<file path="src/rtl/mult_div_unit.sv">
// Sequential signed 32-bit multiply / divide unit.
//
// One operation at a time, 32 clock iterations each, followed by a single
// result-valid cycle. A start (ctrl_MULT or ctrl_DIV high at a rising edge)
// is accepted from any state and aborts whatever is in flight.
//
// Ports:
//   clock          rising-edge clock
//   reset          synchronous active-high reset
//   data_operandA  signed multiplicand / dividend, sampled on a start edge
//   data_operandB  signed multiplier / divisor, sampled on a start edge
//   ctrl_MULT      start a multiply (wins over ctrl_DIV)
//   ctrl_DIV       start a divide
//   data_result    low 32 bits of the product, or the quotient
//   data_exception multiply overflow or divide fault, valid with data_resultRDY
//   data_resultRDY one-cycle result-valid pulse
module mult_div_unit (
  input  logic        clock,
  input  logic        reset,
  input  logic [31:0] data_operandA,
  input  logic [31:0] data_operandB,
  input  logic        ctrl_MULT,
  input  logic        ctrl_DIV,
  output logic [31:0] data_result,
  output logic        data_exception,
  output logic        data_resultRDY
);

  typedef enum logic [1:0] {StIdle, StMul, StDiv, StDone} state_e;

  state_e      state_q, state_d;
  logic [5:0]  count_q;
  logic [31:0] op_a_q, op_b_q;
  // Multiply: running 64-bit sum. Divide: {remainder, dividend/quotient}.
  logic [63:0] acc_q;
  // Sign-extended multiplicand, shifted left once per iteration.
  logic [63:0] mcand_q;
  logic [31:0] result_q;
  logic        exc_q;

  logic        start;
  logic        last;
  logic [31:0] a_mag_in;

  // Multiply step
  logic [63:0] addend;
  logic [63:0] prod_next;
  logic [31:0] mul_res;
  logic        mul_exc;

  // Divide step
  logic [31:0] divisor_mag;
  logic [32:0] trial;
  logic [32:0] diff;
  logic [63:0] div_next;
  logic [31:0] quot;
  logic [31:0] div_res;
  logic        div_exc;

  assign start    = ctrl_MULT | ctrl_DIV;
  assign last     = (count_q == 6'd31);
  assign a_mag_in = data_operandA[31] ? (32'd0 - data_operandA) : data_operandA;

  // ---------------------------------------------------------------------------
  // FSM: state register
  // ---------------------------------------------------------------------------
  always_ff @(posedge clock) begin
    if (reset) begin
      state_q <= StIdle;
    end else begin
      state_q <= state_d;
    end
  end

  // ---------------------------------------------------------------------------
  // FSM: next state
  // ---------------------------------------------------------------------------
  always_comb begin
    state_d = state_q;
    if (start) begin
      state_d = ctrl_MULT ? StMul : StDiv;
    end else begin
      case (state_q)
        StIdle:       state_d = StIdle;
        StMul, StDiv: if (last) state_d = StDone;
        StDone:       state_d = StIdle;
        default:      state_d = StIdle;
      endcase
    end
  end

  // ---------------------------------------------------------------------------
  // FSM: outputs
  // ---------------------------------------------------------------------------
  always_comb begin
    data_resultRDY = (state_q == StDone);
    data_result    = result_q;
    data_exception = exc_q;
  end

  // ---------------------------------------------------------------------------
  // Datapath next values
  // ---------------------------------------------------------------------------
  always_comb begin
    // Bit 31 of a two's-complement multiplier weighs -2^31, so the last
    // partial product is subtracted rather than added.
    addend    = op_b_q[count_q[4:0]] ? mcand_q : 64'd0;
    prod_next = last ? (acc_q - addend) : (acc_q + addend);
    mul_res   = prod_next[31:0];
    mul_exc   = !((&prod_next[63:31]) || (~|prod_next[63:31]));
  end

  always_comb begin
    divisor_mag = op_b_q[31] ? (32'd0 - op_b_q) : op_b_q;
    // Restoring step: shift next dividend bit into the remainder and try
    // to subtract the divisor magnitude.
    trial       = {acc_q[63:32], acc_q[31]};
    diff        = trial - {1'b0, divisor_mag};
    if (diff[32]) begin
      div_next = {trial[31:0], acc_q[30:0], 1'b0};
    end else begin
      div_next = {diff[31:0], acc_q[30:0], 1'b1};
    end
    quot = div_next[31:0];
    if (op_b_q == 32'd0) begin
      div_res = 32'd0;
      div_exc = 1'b1;
    end else if (op_a_q == 32'h8000_0000 && op_b_q == 32'hFFFF_FFFF) begin
      // Magnitude quotient is already 0x80000000 and the signs cancel.
      div_res = quot;
      div_exc = 1'b1;
    end else begin
      div_res = (op_a_q[31] ^ op_b_q[31]) ? (32'd0 - quot) : quot;
      div_exc = 1'b0;
    end
  end

  // ---------------------------------------------------------------------------
  // Datapath registers
  // ---------------------------------------------------------------------------
  always_ff @(posedge clock) begin
    if (reset) begin
      count_q  <= 6'd0;
      op_a_q   <= 32'd0;
      op_b_q   <= 32'd0;
      acc_q    <= 64'd0;
      mcand_q  <= 64'd0;
      result_q <= 32'd0;
      exc_q    <= 1'b0;
    end else if (start) begin
      count_q <= 6'd0;
      op_a_q  <= data_operandA;
      op_b_q  <= data_operandB;
      mcand_q <= {{32{data_operandA[31]}}, data_operandA};
      acc_q   <= ctrl_MULT ? 64'd0 : {32'd0, a_mag_in};
    end else if (state_q == StMul) begin
      acc_q   <= prod_next;
      mcand_q <= {mcand_q[62:0], 1'b0};
      count_q <= last ? 6'd0 : count_q + 6'd1;
      if (last) begin
        result_q <= mul_res;
        exc_q    <= mul_exc;
      end
    end else if (state_q == StDiv) begin
      acc_q   <= div_next;
      count_q <= last ? 6'd0 : count_q + 6'd1;
      if (last) begin
        result_q <= div_res;
        exc_q    <= div_exc;
      end
    end
  end

endmodule

</file>
<file path="config.mk">
export PLATFORM = ihp-sg13g2
export DESIGN_NAME = mult_div_unit
export DESIGN_NICKNAME = d
export VERILOG_FILES = /design/src/rtl/mult_div_unit.sv
export SDC_FILE = /design/constraint.sdc
export NUM_CORES = 1
export LEC_CHECK = 0
export ABC_AREA = 1
export ABC_CLOCK_PERIOD_IN_PS = 5800
export BUFFER_PORTS_ARGS = -buffer_cell sg13g2_buf_2
export CAP_MARGIN = 5
export CORE_MARGIN = 20
export CORE_UTILIZATION = 39
export DETAILED_ROUTE_END_ITERATION = 12
export PLACE_DENSITY = 0.64
export SYNTH_ARGS = -nofsm -noshare
export SYNTH_HDL_FRONTEND = slang
export SYNTH_SLANG_ARGS = --single-unit
</file>
<file path="constraint.sdc">
create_clock -name clock -period 5.8 [get_ports clock]
set_input_delay 1.45 -clock clock [delete_from_list [all_inputs] [get_ports clock]]
set_output_delay 1.45 -clock clock [all_outputs]
set_load 0.02 [all_outputs]
</file>
==> results.sh <==
export IMPL_crit_top_cell="buf_1"
export IMPL_clock_fmax_ghz=0.1680
export IMPL_synthTopCellsByArea="dfrbpq_1, nand2_1, nor2_1, a21oi_1, o21ai_1"
export IMPL_hold_buffers=0
export IMPL_synth_area_per_cell_um2=11.88
export IMPL_portBuffers=101
export IMPL_cts_tree="built"
export IMPL_grt_max_degree=9
export IMPL_taps=0
export IMPL_p_int_w=0.003786
export IMPL_clk_latency_ps=270
export IMPL_fin_ws_ps=-153.7
export IMPL_start_util=0.3979
export IMPL_core_area_um2=88450
export IMPL_wl_um=86720
export IMPL_num_fill_cells=5562
export IMPL_p_sw_frac=0.2580
export IMPL_hold_viol=0
export IMPL_cp_slowest_stage_delay_ps=200
export IMPL_dpl_worst_slack_ps=-52.55
export IMPL_yosysWarningCount=1
export IMPL_slew_limit_headroom=0.7669
export IMPL_criticalPathCategory="reg -> reg"
export IMPL_grt_setup_unrepaired="true"
export IMPL_grt_overflow_total=0
export IMPL_clockRootBuffer="buf_16"
export IMPL_drive_gt1_frac=0.1103
export IMPL_synth_cell_types=37
export IMPL_reg2reg_slack_ps=-150
export IMPL_gr_max_usage_layer="Metal2"
export IMPL_power_total_w=0.005107
export IMPL_yosysMostFrequentCell="nand2_1"
export IMPL_hp_class="reg -> reg"
export IMPL_finalInstanceArea_um2=41590
export IMPL_critPathCaptureType="flip-flop"
export IMPL_slew_viol_final=0
export IMPL_dp_hpwl_um=69650
export IMPL_vias=20510
export IMPL_drv_fanout=0
export IMPL_clkPwrFrac=0.310
export IMPL_vias_per_cell=5.756
export IMPL_antenna_cells=0
export IMPL_drt_iter0_markers=1094
export IMPL_drc=0
export IMPL_cts_sinks=233
export IMPL_synth_seq_area_share=0.3243
export IMPL_crit_arrival_ps=6090
export IMPL_synth_flop_cell="dfrbpq_1"
export IMPL_grtUsagemetal3=0.1561
export IMPL_drtAntennaViolNets=0
export IMPL_ios=102
export IMPL_grt_pass1_wl_um=129500
export IMPL_min_period_over_period=1.027
export IMPL_yosysTopAreaCell="dfrbpq_1"
export IMPL_grtUsagemetal2=0.2239
export IMPL_clk_pin_slew_ps=20
export IMPL_worst_pin_slew_ps=584.4
export IMPL_worstSetupStartpointType="flip-flop"
export IMPL_gp_congestion=0.5034
export IMPL_cpMaxStageDelayCell="dfrbpq_2"
export IMPL_critPathRequiredTime_ps=5940
export IMPL_clockBufferDepth=3
export IMPL_grt_pass1_vias=19730
export IMPL_synth_top_area_frac=0.3243
export IMPL_antenna_found_initial=0
export IMPL_p_per_area_nw_per_um2=122.8
export IMPL_p_switching_w=0.001318
export IMPL_dieWidth_um=340.4
export IMPL_post_dp_cell_area_um2=38020
export IMPL_ys_ff_latch=233
export IMPL_synthCells=2963
export IMPL_cts_made_buffers=39
export IMPL_seq_power_share=0.459
export IMPL_wl_per_cell_um=24.34
export IMPL_skew_ps=10.43
export IMPL_dieArea_um2=115900
export IMPL_fp_row_count=78
export IMPL_area_growth_pct=18.16
export IMPL_syn_area_um2=35200
export IMPL_ir_drop_mv=8.492
export IMPL_nets=3629
export IMPL_cap_violations=0
export IMPL_status="finished with violations"
export IMPL_period_minus_slack_ps=5954
export IMPL_grtUsageTotal=0.09361
export IMPL_dr_pass1_iters=5
export IMPL_netlist_top_cells_count="nand2_1, nor2_1, inv_1, a21oi_1, o21ai_1"
export IMPL_leakage_nw=3083
export IMPL_die_y_um=340.4
export IMPL_cp_max_fo=4
export IMPL_use_metal4=0.001019
export IMPL_cts_htree_levels=3
export IMPL_p_comb_frac=0.231
export IMPL_setup_viol=5
export IMPL_violations="setup timing"
[kinds of logic (layout without fill, tap and decap cells)]
kind of cell              count (synthesis)  in the layout  synth area share
AOI/OAI and AO/OA                       684            684            0.1939
xor gates and xnor gates                178            178           0.07341
DFF                                     233            233            0.3243
buffers and inverters                   579            947            0.1090
and+or+nand+nor                        1288           1288            0.2992
other                                     1            233         0.0002062
[critical path, delay by kind of cell (launching register included)]
kind,cells,cell delay [ps]
AOI/OAI and AO/OA,4,400
buffers and inverters,44,2780
DFF,1,200
and+or+nand+nor,24,2200
xor gates and xnor gates,2,250
[power by group through the flow]
stage	Sequential [W]	Clock, W	Combinational [W]
2_1_floorplan	0.00233	0	0.000815
3_3_place_gp	0.00236	0	0.00106
3_5_place_dp	0.00236	0	0.00107
4_1_cts	0.00234	0.00160	0.00107
5_1_grt	0.00235	0.00166	0.00132
6_report	0.00234	0.00158	0.00118
[sequential cells by signal, indices dropped and copies added, names as in the netlist]
signal / cells
op_b_q: 32
data_exception: 1
state_q: 2
data_result: 32
count_q: 6
acc_q: 64
mcand_q: 64
op_a_q: 32
[metal layers]
layer / part of all wire / wire, µm
Metal2: 0.50 / 43720
Metal3: 0.45 / 38850
Metal4: 0.048 / 4151
Metal5: 0.000069 / 6
[final cells by class]
class | instances | area, µm² | share of cell area
Clock buffer | 42 | 1905 | 0.04581
Sequential cell | 233 | 11420 | 0.2747
Multi-Input combinational cell | 2150 | 20310 | 0.4884
Clock inverter | 1 | 5.443 | 0.0001309
Inverter | 380 | 2150 | 0.05170
Timing Repair Buffer | 524 | 4104 | 0.09868
Tie cell | 233 | 1691 | 0.04066
[repair_timing]
item | 4_1_cts | 5_1_grt
setup buffers | 6 | 157
resized for setup | 5 | 123
pin swaps | 3 | 71
setup endpoints to repair | 1 | 34
[worst paths after layout]
check	cells past startpoint	startpoint	to
max reg2reg	74	op_b_q[2]	acc_q[62]
max	74	op_b_q[2]	acc_q[62]
min reg2reg	1	count_q[5]	count_q[5]
min	1	count_q[5]	count_q[5]
[stage by stage]
stage	TNS, ps	hold WS (ps)	util	cells
after global routing	-8871	290.3	0.4702	3563
after floorplan	0	257.4	-	3195
after global placement	0	268.2	0.4298	3358
final	-465.7	275.7	0.4702	3563
after CTS	0	276.5	0.4521	3407
after detailed placement	-52.55	269.5	0.4298	3358
[placed cells by master, fill, tap and decap left out, types with 23 or more instances in the layout]
cell | netlist | layout
buf_1 | 169 | 399
a22oi_1 | 47 | 47
xnor2_1 | 137 | 137
inv_2 | 9 | 23
tiehi | 1 | 233
xor2_1 | 41 | 41
a21oi_1 | 295 | 279
a221oi_1 | 87 | 87
inv_1 | 367 | 352
nand2b_1 | 74 | 71
nor3_1 | 55 | 54
nand2_2 | 46 | 89
nand2_1 | 470 | 427
nor2b_1 | 25 | 23
buf_16 | 4 | 42
nand3_1 | 124 | 124
buf_2 | 18 | 118
o21ai_1 | 240 | 240
dfrbpq_1 | 233 | 228
nor2_2 | 33 | 57
nor2_1 | 374 | 350
(Power assumes the default switching activity.)
